**src/rtl/sequenciador_ciclo.sv**
```systemverilog
// Multi-cycle instruction sequencer for the 8-bit core: steps fetch/decode/execute/memory/write-back
// and drives the per-cycle datapath enables, memory handshake and retired-instruction counter.
module sequenciador_ciclo (
    input  logic       clock,
    input  logic       reset_n,
    input  logic [2:0] OPcode,
    input  logic [1:0] BitVerificao,
    input  logic       Zero,
    input  logic       MemPronto,
    output logic       MemReq,
    output logic       MemEscrita,
    output logic       EndSel,
    output logic       CarregaIR,
    output logic       EscrevePC,
    output logic [1:0] FontePC,
    output logic       HabEscritaReg,
    output logic [2:0] Estado,
    output logic       Parado,
    output logic [7:0] Instrucoes
);

    localparam int unsigned OP_W  = 3;
    localparam int unsigned BV_W  = 2;
    localparam int unsigned CNT_W = 8;

    localparam logic [1:0] PC_MAIS1  = 2'b00;
    localparam logic [1:0] PC_DESVIO = 2'b01;
    localparam logic [1:0] PC_SALTO  = 2'b10;
    localparam logic [1:0] PC_REG    = 2'b11;

    typedef enum logic [2:0] {
        BUSCA      = 3'b000,
        DECODIFICA = 3'b001,
        EXECUTA    = 3'b010,
        MEMORIA    = 3'b011,
        ESCRITA    = 3'b100,
        PARADO     = 3'b101
    } estado_t;

    estado_t            estado_q, estado_d;
    logic [OP_W-1:0]    opcode_q, opcode_d;
    logic [BV_W-1:0]    bitver_q, bitver_d;
    logic [CNT_W-1:0]   instr_q, instr_d;

    logic is_load, is_store, is_beqz, is_jump, is_jreg, is_halt;
    logic mem_req_c, mem_escrita_c, end_sel_c, carrega_ir_c, escreve_pc_c, hab_escrita_c, parado_c;
    logic [1:0] fonte_pc_c;
    logic conta_c;

    // Instruction class decode of the latched fields; everything not listed below is ALU class
    always_comb begin
        is_load  = (opcode_q == 3'b000);
        is_store = (opcode_q == 3'b101);
        is_beqz  = (opcode_q == 3'b110);
        is_jump  = (opcode_q == 3'b100) && (bitver_q != 2'b01);
        is_halt  = (opcode_q == 3'b111) && (bitver_q == 2'b00);
        is_jreg  = (opcode_q == 3'b111) && (bitver_q == 2'b11);
    end

    always_ff @(posedge clock) begin
        if (!reset_n) begin
            estado_q <= BUSCA;
            opcode_q <= '0;
            bitver_q <= '0;
            instr_q  <= '0;
        end else begin
            estado_q <= estado_d;
            opcode_q <= opcode_d;
            bitver_q <= bitver_d;
            instr_q  <= instr_d;
        end
    end

    always_comb begin
        estado_d      = estado_q;
        opcode_d      = opcode_q;
        bitver_d      = bitver_q;
        mem_req_c     = 1'b0;
        mem_escrita_c = 1'b0;
        end_sel_c     = 1'b0;
        carrega_ir_c  = 1'b0;
        escreve_pc_c  = 1'b0;
        fonte_pc_c    = PC_MAIS1;
        hab_escrita_c = 1'b0;
        parado_c      = 1'b0;
        conta_c       = 1'b0;

        case (estado_q)
            BUSCA: begin
                mem_req_c = 1'b1;
                if (MemPronto) begin
                    carrega_ir_c = 1'b1;
                    opcode_d     = OPcode;
                    bitver_d     = BitVerificao;
                    estado_d     = DECODIFICA;
                end
            end
            DECODIFICA: begin
                if (is_halt) begin
                    conta_c  = 1'b1;
                    estado_d = PARADO;
                end else begin
                    estado_d = EXECUTA;
                end
            end
            EXECUTA: begin
                if (is_jump) begin
                    escreve_pc_c = 1'b1;
                    fonte_pc_c   = PC_SALTO;
                    estado_d     = BUSCA;
                end else if (is_jreg) begin
                    escreve_pc_c = 1'b1;
                    fonte_pc_c   = PC_REG;
                    estado_d     = BUSCA;
                end else if (is_beqz) begin
                    escreve_pc_c = 1'b1;
                    fonte_pc_c   = Zero ? PC_DESVIO : PC_MAIS1;
                    estado_d     = BUSCA;
                end else if (is_load || is_store) begin
                    estado_d = MEMORIA;
                end else begin
                    estado_d = ESCRITA;
                end
            end
            MEMORIA: begin
                mem_req_c     = 1'b1;
                end_sel_c     = 1'b1;
                mem_escrita_c = is_store;
                if (MemPronto) begin
                    if (is_store) begin
                        escreve_pc_c = 1'b1;
                        estado_d     = BUSCA;
                    end else begin
                        estado_d = ESCRITA;
                    end
                end
            end
            ESCRITA: begin
                hab_escrita_c = 1'b1;
                escreve_pc_c  = 1'b1;
                estado_d      = BUSCA;
            end
            PARADO: begin
                parado_c = 1'b1;
            end
            default: begin
                estado_d = BUSCA;
            end
        endcase

        if (escreve_pc_c) begin
            conta_c = 1'b1;
        end
        instr_d = instr_q + CNT_W'(conta_c);
    end

    // Outputs are forced low while reset is held, even before the first edge
    always_comb begin
        MemReq        = reset_n & mem_req_c;
        MemEscrita    = reset_n & mem_escrita_c;
        EndSel        = reset_n & end_sel_c;
        CarregaIR     = reset_n & carrega_ir_c;
        EscrevePC     = reset_n & escreve_pc_c;
        FontePC       = reset_n ? fonte_pc_c : 2'b00;
        HabEscritaReg = reset_n & hab_escrita_c;
        Parado        = reset_n & parado_c;
        Estado        = reset_n ? 3'(estado_q) : 3'b000;
        Instrucoes    = reset_n ? instr_q : '0;
    end

endmodule

```
**config.mk**
```make
export PLATFORM = ihp-sg13g2
export DESIGN_NAME = sequenciador_ciclo
export DESIGN_NICKNAME = d
export VERILOG_FILES = /design/src/rtl/sequenciador_ciclo.sv
export SDC_FILE = /design/constraint.sdc
export NUM_CORES = 1
export LEC_CHECK = 0
export BUFFER_PORTS_ARGS = -buffer_cell sg13g2_buf_2
export CAP_MARGIN = 0
export CORE_AREA = 18 18 81 84
export CTS_CLUSTER_SIZE = 6
export DETAILED_ROUTE_END_ITERATION = 12
export DIE_AREA = 0 0 99 102
export PLACE_DENSITY = 0.78
export SLEW_MARGIN = 30
export SYNTH_ARGS = -nofsm -noshare
export SYNTH_HDL_FRONTEND = slang
export SYNTH_SLANG_ARGS = --single-unit
```
**constraint.sdc**
```tcl
create_clock -name clock -period 2.7 [get_ports clock]
set_clock_uncertainty 0.2 [all_clocks]
set_input_delay 0.135 -clock clock [delete_from_list [all_inputs] [get_ports clock]]
set_output_delay 0.135 -clock clock [all_outputs]
set_load 0.01 [all_outputs]
```
Word-level counts from Yosys, hierarchy flattened
Cells that the tools add are included.
Widths: inputs -> output; s select.
Word-level totals
  bits in registers: 16
  bits of input ports: 9
  output and inout port bits: 20
  word-level logic and storage cells: 69
Operators by class
  add/sub/neg operators: 1
  equal/unequal tests: 13
  muxes and demuxes: 33
  bitwise operators: 8
  reduce and logical (&&, ||, !) cells: 10
Operators with widths (count)
  $mux 3: 9
  $eq 3x3->1 const B: 6
  $mux 1: 17
  $pmux 3 s5: 1
  $add 8x1->8: 1
  $mux 2: 4
  $mux 8: 1
  $and 1x1->1: 7
  $eq 3x2->1 const B: 2
  $logic_not 3->1: 2
  $ne 2x2->1 const B: 2
  $eq 3x1->1 const B: 1
  $logic_and 1x1->1: 3
  $pmux 1 s3: 1
  $reduce_and 3->1: 1
  $eq 2x2->1 const B: 1
  $logic_not 2->1: 1
  $ne 2x1->1 const B: 1
  $reduce_and 2->1: 1
  $reduce_or 2->1: 1
  $logic_or 1x1->1: 1
  $not 1->1: 1

Longest topological paths before layout
Gate-level depths: netlist of the first run.
  depth after elaboration: 7
  mapped depth: 8
  depth with buffers taken out: 6

Worst setup path after synthesis of the first run
No wires, ideal clock.
  path kind: register to register
  start point: register opcode_q[0]
  end point: register instr_q[6]
  setup time: 0.122 ns
  arrival: 1.059 ns
  required time: 2.378 ns
  setup slack: 1.319 ns
  cell stages (with the launch flop): 9
  path buffers: 2
  clock period less this slack: 1.381 ns
  cells stage by stage: dfrbpq_1 > buf_16 > nor2b_2 > nand3_1 > or2_1 > and4_2 > buf_8 > nor3_2 > mux2_1
On the way
  longest elaborated chain between the ends: 7
  elaborated cells between the ends (all ways): 17
  classes of those cells: add/sub (1); eq/ne (4); mux (9); reduce/logical (3)
Ends and longest elaborated chain
  from (decl): line 41  | logic [OP_W-1:0] opcode_q, opcode_d;
  from (signal assigned): line 68  | opcode_q <= opcode_d;
  $eq 3x3->1, on equally long branches: line 54, 56, 57
  $mux 1 / $logic_and 1x1->1 (equally long branches): line 115, 57
  $mux 1: line 111  | end else if (is_jreg) begin
  $mux 1: line 107  | if (is_jump) begin
  $pmux 1 s3: line 88  | case (estado_q)
  $mux 1 *: line 151  | if (escreve_pc_c) begin
  $add 8x1->8 *: line 154  | instr_d = instr_q + CNT_W'(conta_c);
  to (signal assigned): line 70  | instr_q <= instr_d;
  to (decl): line 43  | logic [CNT_W-1:0] instr_q, instr_d;
Mark *: on every way between the ends. The rest lies on a longest branch, timed or not.
A chain may end at the register's enable or synchronous reset.

Final worst setup path of the first run
  start point: register estado_q[0]
  end point: register instr_q[7]
On the way
  longest elaborated chain between the ends: 4
  elaborated cells between the ends (all ways): 8
  classes of those cells: add/sub (1); eq/ne (4); mux (3)
Ends and longest elaborated chain
  from (decl): line 40  | estado_t estado_q, estado_d;
  from (signal assigned): line 67  | estado_q <= estado_d;
  $eq 3x3->1, or another cell as far along: line 88
  $pmux 1 s3 / $mux 1 (equally long branches): line 88
  $mux 1 *: line 151
  $add 8x1->8 *: line 154
Marks and branches as above.

==> results of run 1 <==
-- sequential cells by signal, summed over array words and instances (netlist names) --
signal    cells
instr_q       8
estado_q      3
opcode_q      3
bitver_q      2
-- worst max-delay path, cell delays in order, from the launching register on --
cell and delay, ns:
dfrbpq_1 0.23, buf_1 0.15, nor2b_1 0.10, nand4_1 0.16, and4_2 0.18, buf_1 0.14
nor3_1 0.15, mux2_1 0.19
-- layer usage --
layer	vias to the layer above	share of wire [%]	global-route usage [%]
Metal3	32	40	7.77
Metal4	0	2.7	0
Metal5	-	0	0
Metal2	470	57	15.8
Metal1	554	-	-
-- worst max path at each step --
stage	from	to	slack, ns	depth (start not counted)
finish	estado_q[0]	instr_q[7]	1.08	7
global route	opcode_q[0]	instr_q[7]	0.96	7
detailed placement	opcode_q[0]	instr_q[7]	1.11	7
floorplan	opcode_q[0]	instr_q[6]	1.32	8
CTS	opcode_q[0]	instr_q[7]	1.10	7
global placement	opcode_q[0]	instr_q[7]	1.16	7
-- cells by family (layout without fill, tap and decap cells) --
logic type | count (synthesis) | after routing | share of synthesized area (%)
and+or+nand+nor | 76 | 76 | 35.1
AOI/OAI and AO/OA | 18 | 18 | 8.34
DFF | 16 | 16 | 39.2
buffers and inverters | 12 | 46 | 6.53
muxes | 10 | 10 | 9.07
xor gates and xnor gates | 2 | 2 | 1.45
other | 1 | 16 | 0.363
-- cells in the final DEF (no fill, tap or decap) --
| master | Yosys | layout |
|---|---|---|
| nor2_2 | 1 | 1 |
| dlygate4sd3_1 | 0 | 1 |
| or3_1 | 5 | 5 |
| nor4_1 | 1 | 1 |
| buf_1 | 4 | 6 |
| a21oi_1 | 9 | 9 |
| and4_2 | 1 | 1 |
| nor3_1 | 4 | 4 |
| a22oi_1 | 2 | 2 |
| nor2_1 | 12 | 12 |
| and3_1 | 1 | 1 |
| o21ai_1 | 7 | 7 |
| inv_1 | 6 | 6 |
| xnor2_1 | 2 | 2 |
| nand4_1 | 4 | 4 |
| nor2b_2 | 2 | 2 |
| nand3_1 | 5 | 5 |
| buf_2 | 0 | 33 |
| and2_1 | 19 | 19 |
| nor3_2 | 1 | 1 |
| nand2b_1 | 4 | 4 |
| or2_1 | 1 | 1 |
| tiehi | 1 | 16 |
| nand2_1 | 11 | 11 |
| nor2b_1 | 4 | 4 |
| dfrbpq_1 | 16 | 16 |
| mux2_1 | 10 | 10 |
-- what timing repair did --
action	4_1_cts	5_1_grt
hold buffers	1	0
resized for setup	0	0
endpoints found under the hold margin	1	0
-- through the flow --
| stage | utilization, % | hold WS (ns) | total power [mW] | setup WS [ns] | cells |
|---|---|---|---|---|---|
| 3_5_place_dp | 57.6 | 0.123 | 0.471 | 1.11 | 178 |
| 5_1_grt | 59.1 | 0.00229 | 0.582 | 0.963 | 184 |
| 2_1_floorplan | - | 0.0977 | 0.446 | 1.32 | 150 |
| 4_1_cts | 59.1 | 0.0123 | 0.556 | 1.10 | 184 |
| 6_report | 59.1 | 0.0137 | 0.556 | 1.08 | 184 |
| 3_3_place_gp | 57.6 | 0.126 | 0.467 | 1.16 | 178 |
-- final cells by class --
class | count | area (um^2) | area share, %
Clock buffer | 5 | 45.4 | 1.91
Inverter | 6 | 32.7 | 1.38
Multi-Input combinational cell | 106 | 1080 | 45.5
Timing Repair Buffer | 35 | 314 | 13.2
Tie cell | 16 | 116 | 4.90
Sequential cell | 16 | 784 | 33.1
-- power groups by stage --
| stage | clock network, mW | logic (mW) | registers [mW] |
|---|---|---|---|
| 6_report | 0.0882 | 0.111 | 0.357 |
| 3_5_place_dp | 0 | 0.109 | 0.362 |
| 4_1_cts | 0.0884 | 0.111 | 0.357 |
| 2_1_floorplan | 0 | 0.0897 | 0.357 |
| 3_3_place_gp | 0 | 0.106 | 0.361 |
| 5_1_grt | 0.0996 | 0.124 | 0.359 |
==> metrics.txt, run 1 <==
status=completed; initial antenna violation count=0; GRT overflow=0; WL Metal4=103 um; wire length on Metal2=2.23 mm; Layout Nets=195; RSZ-0062 raised after global routing=false; pin count of the biggest net entering global routing=9; Avg Vias per Cell=5.74; most frequent cell after synthesis=and2_1; vias post-DR=1056; R2R depth=7; FF-to-FF End=instr_q[7]; first-pass GRT wire length=about 6.4 mm; Comb pwr share=around a fifth; Detailed Routing Iterations Pass 1=4; hpwl dp=3.11 mm; fin. max-slew vios=0; drt wl/cell=21.1 um; Slew @ Worst Pin=0.257 ns; Max Cap Viol=0; VDD IR max=between 2000 and 2500 uV; Worst Hold Class=primary input to flop; TAP cells=0; arrival time worst endpoint=1.49 ns; fmax=618 MHz; Synth-to-Final Area Change=18.5%; Final ANT Viol Nets=0; CP max FO=8; CTS tree=built; core footprint=4010 um^2; WL final=3.87 mm; sequential power share=64.2%; Port Buffers=28; Critical R2R Launch=estado_q[0]; top cells by count, synth=and2_1 (19), dfrbpq_1 (16), nor2_1 (12); pwr/cell area=234 nW/um^2; area leader, netlist=dfrbpq_1; CTS Root Cell=buf_2; row cnt=17; H-tree depth=2; TritonCTS Buffers=5; Placer Congestion=0.470; Mapped Cells=135; Worst-Skew Late Latency=0.18 ns; Total GRT Usage=5.69%; hold wc startpoint=OPcode[1]; WHS Path Cells=3; # fillers=241; Syn. warnings=1; First DRT Iteration DRCs=115; vias in the first global route=995; Die X=between 90 and 100 um; Internal Pwr Total=0.430 mW; Mapped Area=2000 um^2; Area contributors post-synth=dfrbpq_1 (39%), mux2_1 (9.1%), and2_1 (8.6%); Syn Area/Cell=roughly 15 um^2; DR DRC count=0; Required @ worst endpoint=around 2.6 ns; Die ar.=about 10000 um^2; Setup Viol. Count Final=0; share of cells above drive strength 1=20.7%; Clock power frac=between 15 and 20%; Final min period=about 1.6 ns; Setup CP Type=flop to flop; Switching Share=a little under a quarter; Post-CTS Setup Bufs=0; placed cell areas=approximately 2300 um^2; type of origin of the critical path=flop; Sw Pwr=0.126 mW; routed wl Metal3=1.54 mm; Synth top area share=39.2%; Synth Flop Type=dfrbpq_1; clk buf depth=2; ANT cells=0; Final Hold Fails=0; crit path capture type=flop; setup TNS=0 ns; Tcrit/Tclk final=59.9%; Initial Utilization=between 40% and 50%; Clk pin slew, worst setup/hold paths=0.05 ns; Slew headroom=89.8%; Clock Sinks=16; # IOs=29; sequential-to-total area share from yosys stat=39.2%; Yosys reg bits=16; P_leak=110 nW; worst-case hold path end point=opcode_q[1]; Die Ht=102 um; synth unique cells=27; worst reg2reg setup slack=roughly 1.1 ns; max-fanout violation count=0; fin area=2370 um^2
No activity file was read; power rests on OpenSTA's default activity.
==> run 2, diff against run 1 <==
- CORE_AREA: 18 18 81 84 -> default
- CORE_UTILIZATION: default -> 49
- DIE_AREA: 0 0 99 102 -> default
- clock period: 2.7 -> 1.3 ns (I/O delays scaled with it)
==> metrics.txt, run 2 (synthesis results as in run 1) <==
row cnt=16 (-1); crit-path cells=nor2b_1 -> o21ai_1 -> nand4_1 -> and4_2 -> buf_8 -> nand2b_1 -> mux2_1; Placer Congestion=0.482 (+2.4%); CTS tree=built; pin count of the biggest net entering global routing=9 (unchanged); P_leak=81.9 nW (-25%); Clock power frac=17.3% (+1.4 points); WL Metal4=278 um (+170%); GRT overflow=0 (unchanged); share of cells above drive strength 1=26.1% (+5.5 points); ANT cells=0 (unchanged); Tcrit/Tclk final=107% (+47 points); Avg Vias per Cell=5.46 (-4.8%); vias post-DR=1213 (+15%); final cell count without fillers=222 (+21%); Die Ht=98.9 um (-3.0%); Slew headroom=90.4% (+0.67 points); CP peak stage delay=0.22 ns (about the same); Worst Hold Class=primary input to flop; placed insts=200 (+12%); most frequent cells in the layout=buf_2 (37), buf_1 (30), and2_1 (19); Die ar.=9780 um^2 (-3.1%); Slew @ Worst Pin=0.240 ns (-0.0168 ns); core footprint=3830 um^2 (-4.4%); TAP cells=0 (unchanged); Internal Pwr Total=0.976 mW (+130%); max reg flops=8 (unchanged); wire length on Metal2=2.34 mm (+4.9%); RSZ-0062 raised after global routing=true; arrival time worst endpoint=1.25 ns (-0.24 ns); failing checks=setup timing; vias in the first global route=1198 (+20%); Hold WS=0.0137 ns (+0.000000800 ns); Top Registers=instr_q (8), estado_q (3), opcode_q (3); Port Buffers=28 (unchanged); GR Util Metal3=9.31% (+1.5 points); crit path capture type=flop; Setup Viol. Count Final=8 (+8); max-fanout violation count=0 (unchanged); Synth-to-Final Area Change=40.4%; Final min period=1.39 ns (-0.233 ns); footprint of the multi-input gates=1120 um^2 (+3.9%); sequential standard cell area=795 um^2 (+1.4%); Setup CP Type=flop to flop; dpl ws=-0.0842 ns (-1.20 ns); initial antenna violation count=0 (unchanged); Biggest register=instr_q; H-tree depth=2 (unchanged); # IOs=29 (unchanged); Clock Sinks=16 (unchanged); clk buf depth=2 (unchanged); Sw Pwr=0.295 mW (+130%); fin area=2810 um^2 (+19%); CTS Root Cell=buf_2; drt wl/cell=19.9 um (-5.7%); WL final=4.41 mm (+14%); Switching Share=23.2% (+0.51 points); Metal2 usage in global routing=18.0% (+2.2 points); # fillers=178 (-26%); Metal4 Use GR=0.616% (+0.62 points); first-pass GRT wire length=7.14 mm (+12%); type of origin of the critical path=flop; hpwl dp=3.38 mm (+8.7%); First DRT Iteration DRCs=91 (-21%); sequential power share=58.3% (-5.9 points); VDD IR max=4890 uV (+110%); Layout Nets=230 (+18%); DR DRC count=0 (unchanged); fin. max-slew vios=0 (unchanged); Top Usage Layer GRT=Metal2; Final ANT Viol Nets=0 (unchanged); Initial Utilization=52.2% (+2.3 points); Worst path slowest cell=dfrbpq_2; Final Worst Setup Slack=-0.0853 ns (-1.17 ns); status=finished with violations; Final Hold Fails=0 (unchanged); Worst-Skew Late Latency=0.18 ns (about the same); Comb pwr share=24.4% (+4.5 points); Required @ worst endpoint=1.17 ns (-1.40 ns); pwr/cell area=452 nW/um^2 (+93%); Max Cap Viol=0 (unchanged); TritonCTS Buffers=5 (unchanged); Detailed Routing Iterations Pass 1=4 (unchanged); routed wl Metal3=1.78 mm (+15%); final design utilization=73.3% (+14 points); commonest non-fill, non-tap cell in the layout=buf_2; placed cell areas=2480 um^2 (+7.5%); fmax=722 MHz (+17%); Clk pin slew, worst setup/hold paths=0.06 ns (about the same); Die X=98.9 um (about the same); Total GRT Usage=6.68% (+0.99 points); CP max FO=8 (unchanged)
-- run 2: cell type report --
class	instances	area share, %
Clock buffer	8	2.39
Multi-Input combinational cell	106	39.9
Timing Repair Buffer	70	24.1
Inverter	6	1.16
Sequential cell	16	28.3
Tie cell	16	4.13
-- run 2: metrics by stage --
step | TNS (ns) | power [mW]
floorplan | -0.0311 | 0.928
global placement | -0.131 | 1.00
detailed placement | -0.401 | 1.01
CTS | -0.101 | 1.25
global route | -1.18 | 1.34
finish | -0.303 | 1.27
-- run 2: worst paths after layout --
| kind | endpoint | start | slack (ns) | cells after the start |
|---|---|---|---|---|
| worst min register to register | estado_q[1] | estado_q[1] | 0.14 | 2 |
| worst max-delay path | instr_q[1] | bitver_q[0] | -0.09 | 7 |
| worst max register to register | instr_q[1] | bitver_q[0] | -0.09 | 7 |
| worst min-delay path | opcode_q[0] | reset_n | 0.01 | 3 |
-- run 2: critical path: cells and delay by family, from the launching register on --
family	cells	cell delay [ns]
AOI/OAI and AO/OA	1	0.08
buffers and inverters	1	0.11
DFF	1	0.22
muxes	1	0.16
and+or+nand+nor	4	0.50
-- run 2: metal layers --
metal / vias up / part of all wire (%)
Metal5: - / 0.39
Metal4: 3 / 6.3
Metal3: 59 / 40
Metal2: 524 / 53
Metal1: 627 / -
-- run 2: what timing repair did --
| action | in CTS | in global routing |
|---|---|---|
| hold buffers | 7 | 1 |
| setup buffers | 7 | 1 |
| setup endpoints to repair | 9 | 14 |
| endpoints found under the hold margin | 8 | 1 |
| resized for setup | 4 | 15 |
| pin swaps | 9 | 8 |
-- run 2: power by group through the flow --
| stage | clock network [mW] | registers [mW] | logic [mW] |
|---|---|---|---|
| final | 0.220 | 0.741 | 0.310 |
| after detailed placement | 0 | 0.746 | 0.267 |
| after CTS | 0.227 | 0.735 | 0.291 |
| after global routing | 0.253 | 0.744 | 0.345 |
| after global placement | 0 | 0.745 | 0.259 |
| after floorplan | 0 | 0.742 | 0.186 |
==> run 3, diff against run 2 <==
- CTS_BUF_LIST: default -> sg13g2_buf_8 sg13g2_buf_16
==> metrics.txt, run 3 (synthesis results as in run 1) <==
status=finished with violations; arrival time worst endpoint=1.17 ns (-0.08 ns); CP max FO=8 (unchanged); Max Cap Viol=0 (unchanged); Die X=98.9 um (unchanged); First DRT Iteration DRCs=93 (+2.2%); # IOs=29 (unchanged); hpwl dp=3.38 mm (unchanged); Die Ht=98.9 um (unchanged); TritonCTS Buffers=5 (unchanged); Final Worst Setup Slack=-0.0483 ns (+0.0370 ns); Top Registers=instr_q (8), estado_q (3), opcode_q (3); Slew @ Worst Pin=0.243 ns (+0.00296 ns); failing checks=setup timing; DR DRC count=0 (unchanged); Worst Hold Class=primary input to flop; WL final=4.42 mm (+0.20%); CTS tree=built; TAP cells=0 (unchanged); row cnt=16 (unchanged); Placer Congestion=0.482 (unchanged); Worst-Skew Late Latency=0.14 ns (-0.04 ns); WL Metal4=168 um (-40%); clk buf depth=2 (unchanged); placed cell areas=2480 um^2 (unchanged); pwr/cell area=525 nW/um^2 (+16%); Setup Viol. Count Final=9 (+1); Detailed Routing Iterations Pass 1=4 (unchanged); CTS Root Cell=buf_8; Tcrit/Tclk final=104% (-2.8 points); Slew headroom=90.3% (-0.12 points); fin. max-slew vios=0 (unchanged); VDD IR max=3440 uV (-30%); Port Buffers=28 (unchanged); GRT overflow=0 (unchanged); Synth-to-Final Area Change=41.5%; Clock Sinks=16 (unchanged); Biggest register=instr_q; type of origin of the critical path=flop; Final ANT Viol Nets=0 (unchanged); max-fanout violation count=0 (unchanged); commonest non-fill, non-tap cell in the layout=buf_1; fin area=2830 um^2 (+0.77%); Clk pin slew, worst setup/hold paths=0.02 ns (-0.04 ns); Final min period=1.35 ns (-0.0370 ns); core footprint=3830 um^2 (unchanged); P_leak=81.7 nW (-0.31%); share of cells above drive strength 1=25.6% (-0.57 points); routed wl Metal3=1.77 mm (-0.39%); vias post-DR=1194 (-1.6%); fmax=742 MHz (+2.7%); Layout Nets=231 (+0.43%); crit path capture type=flop; Hold WS=0.00728 ns (-0.00639 ns); RSZ-0062 raised after global routing=true; first-pass GRT wire length=7.22 mm (+1.2%); Setup CP Type=flop to flop; most frequent cells in the layout=buf_1 (33), buf_2 (32), and2_1 (19); Final Hold Fails=0 (unchanged); Initial Utilization=52.2% (unchanged); ANT cells=0 (unchanged); max reg flops=8 (unchanged); initial antenna violation count=0 (unchanged); wire length on Metal2=2.48 mm (+6.1%); Die ar.=9780 um^2 (unchanged); Avg Vias per Cell=5.35 (-2.0%); pin count of the biggest net entering global routing=9 (unchanged); vias in the first global route=1184 (-1.2%); drt wl/cell=19.8 um (-0.25%); H-tree depth=2 (unchanged); # fillers=177 (-0.56%); Total GRT Usage=6.84% (+0.15 points); Required @ worst endpoint=1.12 ns (-0.05 ns)
==> run 3: final timing paths <==
check | from | endpoint | slack, ns | cells past startpoint
worst max-delay path | bitver_q[0] | instr_q[1] | -0.05 | 8
worst min-delay path | BitVerificao[1] | bitver_q[1] | 0.007 | 3
worst max register to register | bitver_q[0] | instr_q[1] | -0.05 | 8
worst min register to register | estado_q[1] | estado_q[1] | 0.13 | 2
==> run 3: final cells by class <==
type                            count  area, um^2  area share [%]
Tie cell                           16         116            4.10
Inverter                            6        32.7            1.15
Timing Repair Buffer               71         635            22.4
Multi-Input combinational cell    106        1120            39.6
Sequential cell                    16         793            28.0
Clock buffer                        5         118            4.16
Clock inverter                      3        16.3           0.577
==> run 3: through the flow <==
stage	setup slack [ns]	std cells	total power, mW	util [%]	setup TNS [ns]
finish	-0.0483	223	1.49	73.9	-0.221
CTS	-0.0235	222	1.48	72.9	-0.0781
detailed placement	-0.0842	200	1.01	64.8	-0.401
global route	-0.107	223	1.56	73.9	-0.928
floorplan	-0.0311	150	0.928	-	-0.0311
global placement	-0.0368	200	1.00	64.8	-0.131
==> run 3: critical path, stage by stage (launching register included) <==
cell and delay, ns:
dfrbpq_2 0.19, buf_2 0.08, nand2_2 0.06, nand2_2 0.04
nand4_1 0.15, and4_2 0.19, buf_8 0.10, nand2b_1 0.09
mux2_1 0.14
==> run 3: per-layer routing <==
layer   track usage (%)  share of wire [%]
Metal2             18.8                 56
Metal3             9.51                 40
Metal4            0.257                3.8
Metal5                0                  0
==> run 3: timing repair <==
action | 4_1_cts | 5_1_grt
endpoints found under the setup margin | 8 | 16
hold buffers | 5 | 0
setup buffers | 9 | 3
hold endpoints to repair | 5 | 0
resized for setup | 7 | 9
pin swaps | 7 | 5
==> run 3: where the power goes <==
part	switching [mW]	internal, mW	total [mW]
logic	0.150	0.149	0.300
clock network	0.151	0.290	0.441
registers	0.0281	0.718	0.746
